**config.mk**
```make
export PLATFORM = ihp-sg13g2
export DESIGN_NAME = alarm_sequencer_flat
export DESIGN_NICKNAME = d
export VERILOG_FILES = /design/src/rtl/alarm_sequencer_if.sv /design/src/rtl/alarm_sequencer.sv /design/src/flat_wrapper.sv
export SDC_FILE = /design/constraint.sdc
export NUM_CORES = 1
export LEC_CHECK = 0
export BUFFER_PORTS_ARGS = -buffer_cell sg13g2_buf_1
export CORE_MARGIN = 25
export CORE_UTILIZATION = 45
export DETAILED_ROUTE_END_ITERATION = 7
export PLACE_DENSITY = 0.74
export SLEW_MARGIN = 10
export SYNTH_ARGS = -nofsm -noshare
export SYNTH_HDL_FRONTEND = slang
export SYNTH_SLANG_ARGS = --single-unit
```
**constraint.sdc**
```tcl
create_clock -name clk -period 2.6 [get_ports clk]
set_input_delay 0.52 -clock clk [delete_from_list [all_inputs] [get_ports clk]]
set_output_delay 0.52 -clock clk [all_outputs]
set_load 0.005 [all_outputs]
```
**src/rtl/alarm_sequencer_if.sv**
```systemverilog
// Signal bundle between the clock/keypad front end and the alarm sequencer.
// The master drives time, alarm settings and key pulses; the slave returns alarm status.
interface alarm_sequencer_if;
   logic       tick_1hz;
   logic [7:0] hour;
   logic [7:0] minute;
   logic [7:0] second;
   logic [7:0] alarm_hour;
   logic [7:0] alarm_minute;
   logic       alarm_en;
   logic       snooze;
   logic       dismiss;
   logic       alert;
   logic [1:0] state;
   logic [1:0] snooze_cnt;

   modport master (
      output tick_1hz, hour, minute, second, alarm_hour, alarm_minute,
             alarm_en, snooze, dismiss,
      input  alert, state, snooze_cnt
   );

   modport slave (
      input  tick_1hz, hour, minute, second, alarm_hour, alarm_minute,
             alarm_en, snooze, dismiss,
      output alert, state, snooze_cnt
   );
endinterface

```
**src/rtl/alarm_sequencer.sv**
```systemverilog
// Alarm-clock sequencer: rings on the alarm minute, handles snooze/dismiss and
// auto-snooze/auto-stop timeouts counted in 1 Hz ticks.
module alarm_sequencer #(
   parameter int RING_SEC   = 60,
   parameter int SNOOZE_SEC = 300,
   parameter int MAX_SNOOZE = 3
) (
   input  logic               clk,
   input  logic               reset,
   alarm_sequencer_if.slave   bus
);

   typedef enum logic [1:0] {
      IDLE   = 2'b00,
      RING   = 2'b01,
      SNOOZE = 2'b10,
      UNUSED = 2'b11
   } state_t;

   localparam logic [8:0] RING_T   = 9'(RING_SEC);
   localparam logic [8:0] SNOOZE_T = 9'(SNOOZE_SEC);
   localparam logic [1:0] MAX_CNT  = 2'(MAX_SNOOZE);

   state_t     state_q;
   logic       alert_q;
   logic [1:0] cnt_q;
   logic [8:0] timer_q;
   logic       armed_q;

   logic time_match;
   logic match;
   logic can_snooze;
   logic expiring;
   logic stop;

   assign time_match = (bus.hour == bus.alarm_hour) && (bus.minute == bus.alarm_minute);
   assign match      = bus.tick_1hz && bus.alarm_en && armed_q && time_match &&
                       (bus.second == 8'h00);
   assign can_snooze = (cnt_q < MAX_CNT);
   assign expiring   = bus.tick_1hz && (timer_q == 9'd1);
   // alarm_en low outranks dismiss; both abandon the current event.
   assign stop       = !bus.alarm_en || bus.dismiss;

   // NOTE: all state here updates with non-blocking assignments so every branch
   // reads the pre-edge values; blocking writes would leak between branches.
   always_ff @(posedge clk) begin
      if (reset) begin
         state_q <= IDLE;
         alert_q <= 1'b0;
         cnt_q   <= 2'd0;
         timer_q <= 9'd0;
         armed_q <= 1'b1;
      end else begin
         if (!time_match)
            armed_q <= 1'b1;

         unique case (state_q)
            IDLE: begin
               if (match) begin
                  state_q <= RING;
                  alert_q <= 1'b1;
                  timer_q <= RING_T;
                  cnt_q   <= 2'd0;
                  armed_q <= 1'b0;
               end
            end

            RING: begin
               if (stop) begin
                  state_q <= IDLE;
                  alert_q <= 1'b0;
                  timer_q <= 9'd0;
                  cnt_q   <= 2'd0;
               end else if ((bus.snooze || expiring) && can_snooze) begin
                  state_q <= SNOOZE;
                  alert_q <= 1'b0;
                  timer_q <= SNOOZE_T;
                  cnt_q   <= cnt_q + 2'd1;
               end else if (expiring) begin
                  // Snoozes exhausted: the event ends on its own.
                  state_q <= IDLE;
                  alert_q <= 1'b0;
                  timer_q <= 9'd0;
                  cnt_q   <= 2'd0;
               end else if (bus.tick_1hz && timer_q != 9'd0) begin
                  timer_q <= timer_q - 9'd1;
               end
            end

            SNOOZE: begin
               if (stop) begin
                  state_q <= IDLE;
                  alert_q <= 1'b0;
                  timer_q <= 9'd0;
                  cnt_q   <= 2'd0;
               end else if (expiring) begin
                  state_q <= RING;
                  alert_q <= 1'b1;
                  timer_q <= RING_T;
                  armed_q <= 1'b0;
               end else if (bus.tick_1hz && timer_q != 9'd0) begin
                  timer_q <= timer_q - 9'd1;
               end
            end

            default: begin
               state_q <= IDLE;
               alert_q <= 1'b0;
               timer_q <= 9'd0;
               cnt_q   <= 2'd0;
            end
         endcase
      end
   end

   assign bus.alert      = alert_q;
   assign bus.state      = state_q;
   assign bus.snooze_cnt = cnt_q;

endmodule

```
**src/flat_wrapper.sv**
```systemverilog
// flat-port wrapper written by rule: the top's interface ports become plain ports
module alarm_sequencer_flat 
#(
   parameter int RING_SEC   = 60,
   parameter int SNOOZE_SEC = 300,
   parameter int MAX_SNOOZE = 3
)
  (clk, reset, bus_tick_1hz, bus_hour, bus_minute, bus_second, bus_alarm_hour, bus_alarm_minute, bus_alarm_en, bus_snooze, bus_dismiss, bus_alert, bus_state, bus_snooze_cnt);
  alarm_sequencer_if bus_i ();
  input  logic clk;
  input  logic reset;
  input wire logic [$bits(bus_i.tick_1hz)-1:0] bus_tick_1hz;
  input wire logic [$bits(bus_i.hour)-1:0] bus_hour;
  input wire logic [$bits(bus_i.minute)-1:0] bus_minute;
  input wire logic [$bits(bus_i.second)-1:0] bus_second;
  input wire logic [$bits(bus_i.alarm_hour)-1:0] bus_alarm_hour;
  input wire logic [$bits(bus_i.alarm_minute)-1:0] bus_alarm_minute;
  input wire logic [$bits(bus_i.alarm_en)-1:0] bus_alarm_en;
  input wire logic [$bits(bus_i.snooze)-1:0] bus_snooze;
  input wire logic [$bits(bus_i.dismiss)-1:0] bus_dismiss;
  output wire logic [$bits(bus_i.alert)-1:0] bus_alert;
  output wire logic [$bits(bus_i.state)-1:0] bus_state;
  output wire logic [$bits(bus_i.snooze_cnt)-1:0] bus_snooze_cnt;
  assign bus_i.tick_1hz = bus_tick_1hz;
  assign bus_i.hour = bus_hour;
  assign bus_i.minute = bus_minute;
  assign bus_i.second = bus_second;
  assign bus_i.alarm_hour = bus_alarm_hour;
  assign bus_i.alarm_minute = bus_alarm_minute;
  assign bus_i.alarm_en = bus_alarm_en;
  assign bus_i.snooze = bus_snooze;
  assign bus_i.dismiss = bus_dismiss;
  assign bus_alert = bus_i.alert;
  assign bus_state = bus_i.state;
  assign bus_snooze_cnt = bus_i.snooze_cnt;
  alarm_sequencer #(.RING_SEC(RING_SEC), .SNOOZE_SEC(SNOOZE_SEC), .MAX_SNOOZE(MAX_SNOOZE)) u_core (.clk(clk), .reset(reset), .bus(bus_i));
endmodule
```
* Word-level counts from Yosys, hierarchy flattened
Index checks and enable logic that the tools add are counted.
** Operators by class
- $add $sub $neg :: 2
- $mul :: 0
- Div/mod/pow operators :: 0
- Magnitude comparators :: 1
- Eq/ne operators :: 9
- Shift operators :: 0
- Mux-type cells :: 32
- Bitwise logic cells :: 0
- Reductions and logical operators :: 16
** Operators by type and width (number)
- 9-bit two-way mux :: 7
- 9-bit one-hot mux with 3 select lines :: 1
- 2-bit two-way mux :: 10
- 8-bit equality test :: 2
- 2-bit one-hot mux with 3 select lines :: 2
- 1-bit two-way mux :: 10
- 9-bit by 1-bit equality test with 1-bit output (second input constant) :: 1
- 9-bit nonzero test :: 1
- 9-bit by 1-bit subtractor with 9-bit output (second input constant) :: 1
- 1-bit logical AND :: 8
- 8-bit zero test :: 1
- 3-bit AND reduction :: 2
- 2-bit by 1-bit inequality test with 1-bit output (second input constant) :: 2
- 4-bit by 1-bit inequality test with 1-bit output (second input constant) :: 1
- 3-bit by 1-bit inequality test with 1-bit output (second input constant) :: 1
- 1-bit one-hot mux with 3 select lines :: 1
- 2-bit by 1-bit adder with 2-bit output (second input constant) :: 1
- 2-bit by 1-bit equality test with 1-bit output (second input constant) :: 1
- 2-bit equality test (second input constant) :: 1
- 2-bit zero test :: 1
- 1-bit logical OR :: 2
- 2-bit less-than comparator (second input constant) :: 1
- 1-bit one-hot mux with 2 select lines :: 1
- 1-bit zero test :: 1
** Word-level totals
- Register bits after elaboration :: 15
- Bits in latches :: 0
- Bits in writable memories :: 0
- ROM bits :: 0
- Bits of input ports :: 46
- Output and inout bits :: 5
- Memories kept :: 0

* Longest topological paths before layout
Gate-level depths: netlist of run 1.
- Depth in word-level cells :: 7
- Mapped depth :: 7
- Gate-level depth less buffers :: 6

* Worst setup path before layout of run 1
No wires, ideal clock.
- Path kind :: input port to flip-flop
- From :: input port bus_minute[0]
- To :: register u_core.timer_q[2]
- Setup time :: 0.138 ns
- Arrival time :: 1.352 ns
- Required time :: 2.462 ns
- Setup slack :: 1.110 ns
- Stages on the path :: 7
- Path buffers :: 1
- Path through :: xnor2_1 > nand4_1 > nor4_1 > a21oi_1 > buf_8 > a21o_1 > a221oi_1
** Between the ends
- Cells in the longest elaborated chain, start to end :: 5
** RTL lines
- start: declaration :: line flat_wrapper.sv:14 : input wire logic [$bits(bus_i.minute)-1:0] bus_minute;
- 8-bit equality test :: line alarm_sequencer.sv:36 : assign time_match = (bus.hour == bus.alarm_hour) && (bus.minute == bus.alarm_minute);
- 1-bit logical AND :: line alarm_sequencer.sv:36
- 1-bit logical AND (2 in series) :: line alarm_sequencer.sv:37 : assign match = bus.tick_1hz && bus.alarm_en && armed_q && time_match &&
- 2-bit by 1-bit inequality test with 1-bit output (no line)
- end signal: assignment :: line alarm_sequencer.sv:86 : timer_q <= timer_q - 9'd1;
- end signal: assignment :: line alarm_sequencer.sv:102 : timer_q <= timer_q - 9'd1;
- end: declaration :: line alarm_sequencer.sv:27 : logic [8:0] timer_q;
No other way between the ends.
A chain may end at the register's enable or synchronous reset.

* Worst setup path in the final report of run 1
- From :: input port bus_minute[0]
- To :: register u_core.cnt_q[1] (netlist: u_core.bus.snooze_cnt[1])
** Between the ends
- Cells in the longest elaborated chain, start to end :: 6
** RTL lines
- 8-bit equality test :: line alarm_sequencer.sv:36
- 1-bit logical AND :: line alarm_sequencer.sv:36
- 1-bit logical AND (2 in series) :: line alarm_sequencer.sv:37
- 2-bit by 1-bit inequality test with 1-bit output (no line)
- 3-bit AND reduction (no line)
- end signal: assignment :: line alarm_sequencer.sv:78 : cnt_q <= cnt_q + 2'd1;
- end: declaration :: line alarm_sequencer.sv:26 : logic [1:0] cnt_q;
No other way between the ends.

==> results_dict.tcl, run 1 <==
set metrics [dict create \
    initial_core_util 0.473 \
    post-cts-setup-buffers 0 \
    layout-drive-gt1-share 0.0381 \
    final_area_um2 2470 \
    worst_pin_slew_ps 322 \
    grt_pass1_wl_um 7860 \
    n_antenna_cell 0 \
    drc 0 \
    fin_worst_skew_ps 12.7 \
    die_x_um 117 \
    rsz0062_at_grt "no" \
    ios 51 \
    period_share 0.628 \
    min_period_ps 1630 \
    cts.sinks 14 \
    p_per_area_nw_per_um2 160 \
    utilization 0.584 \
    cts-root-buf "buf_2" \
    holdCritPathClass "reg -> reg" \
    critical_path_required_ps 2640 \
    nets 258 \
    slew_headroom 0.872 \
    grt_pass1_vias 1170 \
    design.core.area_um2 4230 \
    wl_um 4980 \
    cp-start-kind "input port" \
    synthToLayoutAreaGrowth_pct 23.4 \
    drv_slew 0 \
    postCtsHoldBufs 0 \
    num_vias 1157 \
    final_common_cell "buf_1" \
    power.leakage_nw 116 \
    num_rows 17 \
    ctsHtreeMaxLevel 1 \
    die-area_um2 13600 \
    clk_latency_ps 180 \
    detail_route.wl_per_cell_um 23.7 \
    worstSetupEndpointType "register" \
    die_y_um 117 \
    cts.clk_slew.worst_paths_ps 70 \
    synth_cell_types 28 \
    mostFrequentLayoutCells "buf_1 (53), xnor2_1 (16), dfrbpq_1 (14), tiehi (14), inv_1 (13)" \
    seq_area_frac_synth 0.343 \
    synth-seq-cells 14 \
    io_buffers 50 \
    drv_fanout 0 \
    drt_iter0_markers 72 \
    cts.repair.resized 0 \
    cts_buffers 3 \
    grtUsageTotal 0.0512 \
    dp.cells 207 \
    worstSetupPathType "in -> reg" \
    place_area_um2 2440 \
    well_tap_count 0 \
    cts_buffer_depth 2 \
    setup_viol 0 \
    netlist_instances 144 \
    grt_max_degree 9 \
    instances_no_fill 210 \
    drt_first_pass_iters 4 \
    setup-tns-final_ps 0 \
    status "finished, final reports clean" \
    hold_viol 0 \
    avgSynthCellArea_um2 13.9 \
    antenna_found_initial 0 \
    dp_hpwl_um 4460 \
    ys.warnings.count 1 \
    drtAntennaViolNets 0 \
    gp_congestion 0.583 \
    clock.fmax_mhz 613 \
    cts_tree "done" \
    fillers 252 \
    grt_overflow 0 \
    post_drt_via_cell_ratio 5.51 \
    path_max_fanout 8 \
    syn-cell-area_um2 2000 \
    ir_drop_mv 0.787 \
    worst_hold_slack_ps 331 \
    drv_cap 0 \
    crit_arrival_ps 1670 \
]
[report_power, final]
part           total [W]  internal [W]     switching [W]
Combinational  0.0000424     0.0000210         0.0000214
Clock          0.0000678     0.0000234         0.0000443
Sequential      0.000285      0.000285  0.00000000000846
[sequential cells by signal, indices dropped and copies added (netlist names)]
signal                 flops
u_core.bus.state           1
u_core.bus.snooze_cnt      2
u_core.bus.alert           1
u_core.timer_q             9
u_core.armed_q             1
[worst max-delay path, stage by stage]
cell and delay (ps):
buf_1 70, xnor2_1 100, nand4_1 120, nor4_1 230, a21oi_1 160, buf_1 170, nand3b_1 150, a221oi_1 140
[layer usage]
layer | vias up | part of all wire | wire (µm) | GRT usage
Metal1 | 636 | - | - | -
Metal2 | 487 | 0.54 | 2670 | 0.132
Metal3 | 34 | 0.43 | 2150 | 0.0790
Metal4 | 0 | 0.031 | 154 | 0
Metal5 | - | 0 | 0 | 0
[cells by family after synthesis]
kind of cell    share of synthesized area
simple gates                        0.278
xor+xnor                            0.116
buf+inv                            0.0544
flops                               0.343
compound gates                      0.205
other cells                       0.00363
[final cells by class]
type / instances / area (µm²) / share of cell area
Tie cell: 14 / 102 / 0.0412
Multi-Input combinational cell: 113 / 1200 / 0.485
Sequential cell: 14 / 686 / 0.278
Clock buffer: 3 / 27.2 / 0.0110
Timing Repair Buffer: 53 / 385 / 0.156
Inverter: 13 / 70.8 / 0.0287
[cells in the mapped netlist]
cell       n  share of area
a221oi_1   7          0.051
nor2_1     8          0.029
a22oi_1    2          0.011
or3_2      1         0.0073
buf_8      1          0.012
or2_2      1         0.0054
nor4_2     1          0.011
nand2_1    9          0.033
inv_1     13          0.035
a21oi_1   12          0.054
and2_1     3          0.014
o21ai_1   11          0.050
nor4_1     4          0.022
nand2b_1   8          0.036
and3_1     1         0.0064
nor3_1     6          0.027
nor2b_1    6          0.027
a21oi_2    1         0.0073
buf_1      2         0.0073
or2_1      1         0.0045
nand3_1    1         0.0045
nand2_2    1         0.0054
nand3b_1   2          0.013
dfrbpq_1  14           0.34
a21o_1     5          0.032
nand4_1    6          0.033
xnor2_1   16           0.12
tiehi      1         0.0036
[metrics by stage]
step                      worst slack, ps  total power [W]
final                                 968         0.000395
after global routing                  776         0.000409
after CTS                             961         0.000398
after detailed placement              773         0.000334
after global placement                839         0.000331
after floorplan                      1110         0.000312
[final timing paths]
path | slack, ps | end | depth (start not counted) | from
worst min-delay path | 330 | u_core.bus.snooze_cnt[1] | 2 | u_core.bus.snooze_cnt[1]
worst max register to register | 1080 | u_core.timer_q[2] | 6 | u_core.timer_q[4]
worst max-delay path | 970 | u_core.bus.snooze_cnt[1] | 8 | bus_minute[0]
worst min register to register | 330 | u_core.bus.snooze_cnt[1] | 2 | u_core.bus.snooze_cnt[1]
Note: power is estimated with default switching activity, not from simulation.
==> inputs of run 2 (changes only) <==
- PLACE_DENSITY: 0.74 -> 0.77
- clock period: 2.6 -> 1.5 ns (I/O delays scaled with it)
==> results_dict.tcl, run 2 (synthesis gave the netlist of run 1 again) <==
set metrics [dict create \
    grtUsageTotal 0.0522 \
    wl_metal2_um 2880 \
    die-area_um2 13600 \
    rr_worst_depth 6 \
    cts-root-buf "buf_2" \
    postCtsHoldBufs 0 \
    critical_path_required_ps 1540 \
    worst_pin_slew_ps 241 \
    p_per_area_nw_per_um2 271 \
    setup-tns-final_ps 0 \
    power.leakage_nw 118 \
    crit_arrival_ps 1400 \
    status "finished, final reports clean" \
    num_rows 17 \
    r2r-end "u_core.timer_q[5]" \
    period_share 0.905 \
    detail_route.wl_per_cell_um 24.3 \
    cts_tree "done" \
    hold_viol 0 \
    die_y_um 117 \
    n_antenna_cell 0 \
    cts_buffer_depth 2 \
    slew_headroom 0.904 \
    regToRegSetupSlack_ps 140 \
    ctsHtreeMaxLevel 1 \
    gp_congestion 0.576 \
    design.core.area_um2 4230 \
    clock.fmax_mhz 737 \
    routed-wl-metal4_um 295 \
    antenna_found_initial 0 \
    regMostFlops "u_core.timer_q" \
    cts_buffers 3 \
    grt_pass1_vias 1209 \
    drv_cap 0 \
    io_buffers 50 \
    drv_slew 0 \
    worstSetupPathType "reg -> reg" \
    synthToLayoutAreaGrowth_pct 26.0 \
    nets 263 \
    initial_core_util 0.473 \
    ios 51 \
    min_period_ps 1360 \
    drtAntennaViolNets 0 \
    well_tap_count 0 \
    pre_cts_ws_ps -32.8 \
    path_max_fanout 8 \
    drt_iter0_markers 72 \
    mostFrequentLayoutCells "buf_1 (57), xnor2_1 (16), dfrbpq_1 (14), tiehi (14), inv_1 (13)" \
    setup_viol 0 \
    dp_hpwl_um 4610 \
    drt_first_pass_iters 4 \
    drv_fanout 0 \
    cp-start-kind "register" \
    die_x_um 117 \
    rsz0062_at_grt "no" \
    r2r_start "u_core.timer_q[4]" \
    worstSetupEndpointType "register" \
    clk_latency_ps 180 \
    wl_um 5230 \
    startpoint "u_core.timer_q[4]" \
    dr_wl_metal3_um 2050 \
    ir_drop_mv 1.91 \
    num_vias 1225 \
    grt_overflow 0 \
    layout-drive-gt1-share 0.0512 \
    final_common_cell "buf_1" \
    cts.sinks 14 \
    post_drt_via_cell_ratio 5.70 \
    holdCritPathClass "reg -> reg" \
    cts.clk_slew.worst_paths_ps 80 \
    fin_worst_skew_ps 5.79 \
    drc 0 \
    grt_pass1_wl_um 8010 \
    largest_reg_flops 9 \
    endpoint "u_core.timer_q[5]" \
    grt_max_degree 9 \
    timing.final.ws_setup_ps 143 \
]
[run 2: cell count changes in the layout (fill, tap and decap cells not counted)]
cell	before	now
nand2_2	1	2
nand2_1	9	8
buf_1	53	57
buf_4	0	1
a21oi_2	1	2
a21oi_1	12	11
[run 2: per-layer routing]
metal | vias to the layer above | part of all wire | global-route usage
Metal4 | 0 | 0.056 | 0.000676
Metal1 | 646 | - | -
Metal2 | 521 | 0.55 | 0.141
Metal3 | 58 | 0.39 | 0.0754
Metal5 | - | 0 | 0
[run 2: critical path, cell delays in order (launching register included)]
cell and delay (ps):
dfrbpq_1 260, nor4_2 220, nand2_2 140, o21ai_1 180
a21oi_2 160, a21o_1 140, a221oi_1 120
[run 2: what timing repair did]
action                                  CTS  global route
gates resized for setup                   0             2
setup buffers                             0             0
endpoints found under the setup margin    0             8
[run 2: worst min-delay path by stage]
stage                              from                       end  slack, ps  depth (start not counted)
2_1_floorplan         u_core.timer_q[7]         u_core.timer_q[7]        290                          2
3_3_place_gp   u_core.bus.snooze_cnt[1]  u_core.bus.snooze_cnt[1]        310                          2
3_5_place_dp   u_core.bus.snooze_cnt[1]  u_core.bus.snooze_cnt[1]        310                          2
4_1_cts        u_core.bus.snooze_cnt[1]  u_core.bus.snooze_cnt[1]        340                          2
5_1_grt        u_core.bus.snooze_cnt[1]  u_core.bus.snooze_cnt[1]        360                          2
6_report       u_core.bus.snooze_cnt[1]  u_core.bus.snooze_cnt[1]        330                          2
[run 2: power breakdown]
part	internal [W]	switching, W
sequential	0.000494	0.0000000000156
clock	0.0000404	0.0000750
combinational	0.0000364	0.0000378
[run 2: layout make-up]
class                      instances  area [µm²]
clock buffer                       3        27.2
sequential                        14         686
tie                               14         102
fill                             228        1710
multi-input combinational        113        1210
inverter                          13        70.8
timing repair buffer              58         428
[run 2: per-stage QoR]
step / hold slack, ps / instances / power, W / util / area (µm²)
4_1_cts: 338 / 215 / 0.000688 / 0.594 / 2510
6_report: 334 / 215 / 0.000684 / 0.596 / 2520
3_5_place_dp: 313 / 212 / 0.000579 / 0.588 / 2480
5_1_grt: 357 / 215 / 0.000708 / 0.596 / 2520
3_3_place_gp: 306 / 212 / 0.000575 / 0.588 / 2480
2_1_floorplan: 295 / 157 / 0.000540 / - / 2090
==> inputs of run 3 (changes only) <==
--- a/config.mk
+++ b/config.mk
@@ -10,5 +10,5 @@
 export CORE_UTILIZATION = 45
 export DETAILED_ROUTE_END_ITERATION = 7
-export PLACE_DENSITY = 0.77
+export PLACE_DENSITY = 0.85
 export SLEW_MARGIN = 10
 export SYNTH_ARGS = -nofsm -noshare
==> constraint.sdc (replaced) <==
create_clock -name clk -period 1.5 [get_ports clk]
set_input_delay 0.45 -clock clk [delete_from_list [all_inputs] [get_ports clk]]
set_output_delay 0.45 -clock clk [all_outputs]
set_load 0.005 [all_outputs]
==> results_dict.tcl, run 3 (synthesis gave the netlist of run 1 again) <==
set metrics [dict create \
    initial_core_util 0.473 \
    n_antenna_cell 0 \
    rr_worst_depth 7 \
    detail_route.wl_per_cell_um 24.1 \
    cts-root-buf "buf_2" \
    crit_arrival_ps 1450 \
    wl_um 5360 \
    final_common_cell "buf_1" \
    power.leakage_nw 110 \
    die-area_um2 13600 \
    holdCritPathClass "reg -> reg" \
    worstSetupPathType "reg -> reg" \
    fin_worst_skew_ps 2.02 \
    grt_max_degree 9 \
    regToRegSetupSlack_ps 90 \
    routed-wl-metal4_um 125 \
    period_share 0.939 \
    num_rows 17 \
    rsz0062_at_grt "no" \
    drt_first_pass_iters 4 \
    path_max_fanout 8 \
    cts_buffer_depth 2 \
    worst_pin_slew_ps 228 \
    slew_headroom 0.909 \
    cts.clk_slew.worst_paths_ps 80 \
    wl_metal2_um 3290 \
    highest_layer "Metal4" \
    status "finished, final reports clean" \
    setup_viol 0 \
    drv_fanout 0 \
    post_drt_via_cell_ratio 5.68 \
    post-cts-setup-buffers 0 \
    setup-tns-final_ps 0 \
    drt_iter0_markers 90 \
    largest_reg_flops 9 \
    layout-drive-gt1-share 0.0541 \
    design.core.area_um2 4230 \
    synthToLayoutAreaGrowth_pct 29.4 \
    cp-start-kind "register" \
    dr_wl_metal3_um 1950 \
    antenna_found_initial 0 \
    grt_pass1_vias 1276 \
    dp.cells 219 \
    gp_congestion 0.469 \
    instances_no_fill 222 \
    grtUsageTotal 0.0542 \
    drv_slew 0 \
    min_period_ps 1410 \
    drv_cap 0 \
    ctsHtreeMaxLevel 1 \
    endpoint "u_core.bus.snooze_cnt[1]" \
    nets 270 \
    mostFrequentLayoutCells "buf_1 (62), xnor2_1 (16), dfrbpq_1 (14), tiehi (14), inv_1 (13)" \
    dp_hpwl_um 4640 \
    grt_pass1_wl_um 8260 \
    p_per_area_nw_per_um2 266 \
    io_buffers 50 \
    die_x_um 117 \
    regMostFlops "u_core.timer_q" \
    r2r-end "u_core.bus.snooze_cnt[1]" \
    well_tap_count 0 \
    cts_buffers 3 \
    num_vias 1262 \
    cts.sinks 14 \
    fillers 248 \
    cts_tree "done" \
    ir_drop_mv 1.88 \
    grt_overflow 0 \
    ios 51 \
    totalPowerFinal_w 0.000688 \
    die_y_um 117 \
    r2r_start "u_core.timer_q[4]" \
    clock.fmax_mhz 710 \
    utilization 0.612 \
    startpoint "u_core.timer_q[4]" \
    postCtsHoldBufs 0 \
    hold_viol 0 \
    clk_latency_ps 180 \
    worstSetupEndpointType "register" \
    drc 0 \
    critical_path_required_ps 1540 \
    drtAntennaViolNets 0 \
]
==> run 3: cell count changes in the layout (fill, tap and decap cells not counted) <==
| cell | change |
|---|---|
| nor4_2 | +1 |
| a21oi_1 | +1 |
| nand2_2 | -1 |
| buf_1 | +5 |
| a21oi_2 | -1 |
| nand2_1 | +1 |
| nor4_1 | -1 |
| buf_4 | +2 |
==> run 3: timing repair <==
item | CTS | global route
endpoints found under the setup margin | 0 | 4
resized for setup | 0 | 1
hold endpoints to repair | 0 | 0
==> run 3: worst min path at each step <==
stage	start	to	slack (ps)	depth (start not counted)
final	u_core.bus.snooze_cnt[1]	u_core.bus.snooze_cnt[1]	340	2
after global routing	u_core.bus.snooze_cnt[1]	u_core.bus.snooze_cnt[1]	370	2
after CTS	u_core.bus.snooze_cnt[1]	u_core.bus.snooze_cnt[1]	340	2
after detailed placement	u_core.bus.snooze_cnt[1]	u_core.bus.snooze_cnt[1]	320	2
after global placement	u_core.bus.snooze_cnt[1]	u_core.bus.snooze_cnt[1]	300	2
after floorplan	u_core.timer_q[7]	u_core.timer_q[7]	290	2
==> run 3: where the power goes <==
part,total (W),switching (W),internal [W]
Clock,0.000117,0.0000761,0.0000405
Sequential,0.000494,0.0000000000154,0.000494
Combinational,0.0000772,0.0000393,0.0000379
Total,0.000688,0.000115,0.000572
==> run 3: metal layers <==
layer,up-vias,track usage
Metal2,565,0.156
Metal4,0,0
Metal1,659,-
Metal3,38,0.0715
Metal5,-,0
==> run 3: worst max-delay path, cell delays in order, from the launching register on <==
cell	delay [ps]
dfrbpq_1	270
nor4_2	250
nand2_1	150
buf_1	120
o21ai_1	100
a21o_1	150
nand3b_1	110
a221oi_1	130
==> run 3: layout make-up <==
cell class	instances	area, µm²	area share
inverter	13	70.8	0.0273
timing repair buffer	65	494	0.191
sequential	14	686	0.265
multi-input combinational	113	1210	0.467
tie	14	102	0.0393
clock buffer	3	27.2	0.0105
==> run 3: stage by stage <==
step | instance area (µm²) | hold WS (ps) | setup WS, ps
6_report | 2590 | 341 | 91.2
5_1_grt | 2590 | 365 | 10.6
4_1_cts | 2580 | 342 | 93.3
3_5_place_dp | 2550 | 317 | -100
3_3_place_gp | 2550 | 304 | -17.5
2_1_floorplan | 2090 | 295 | 80.4
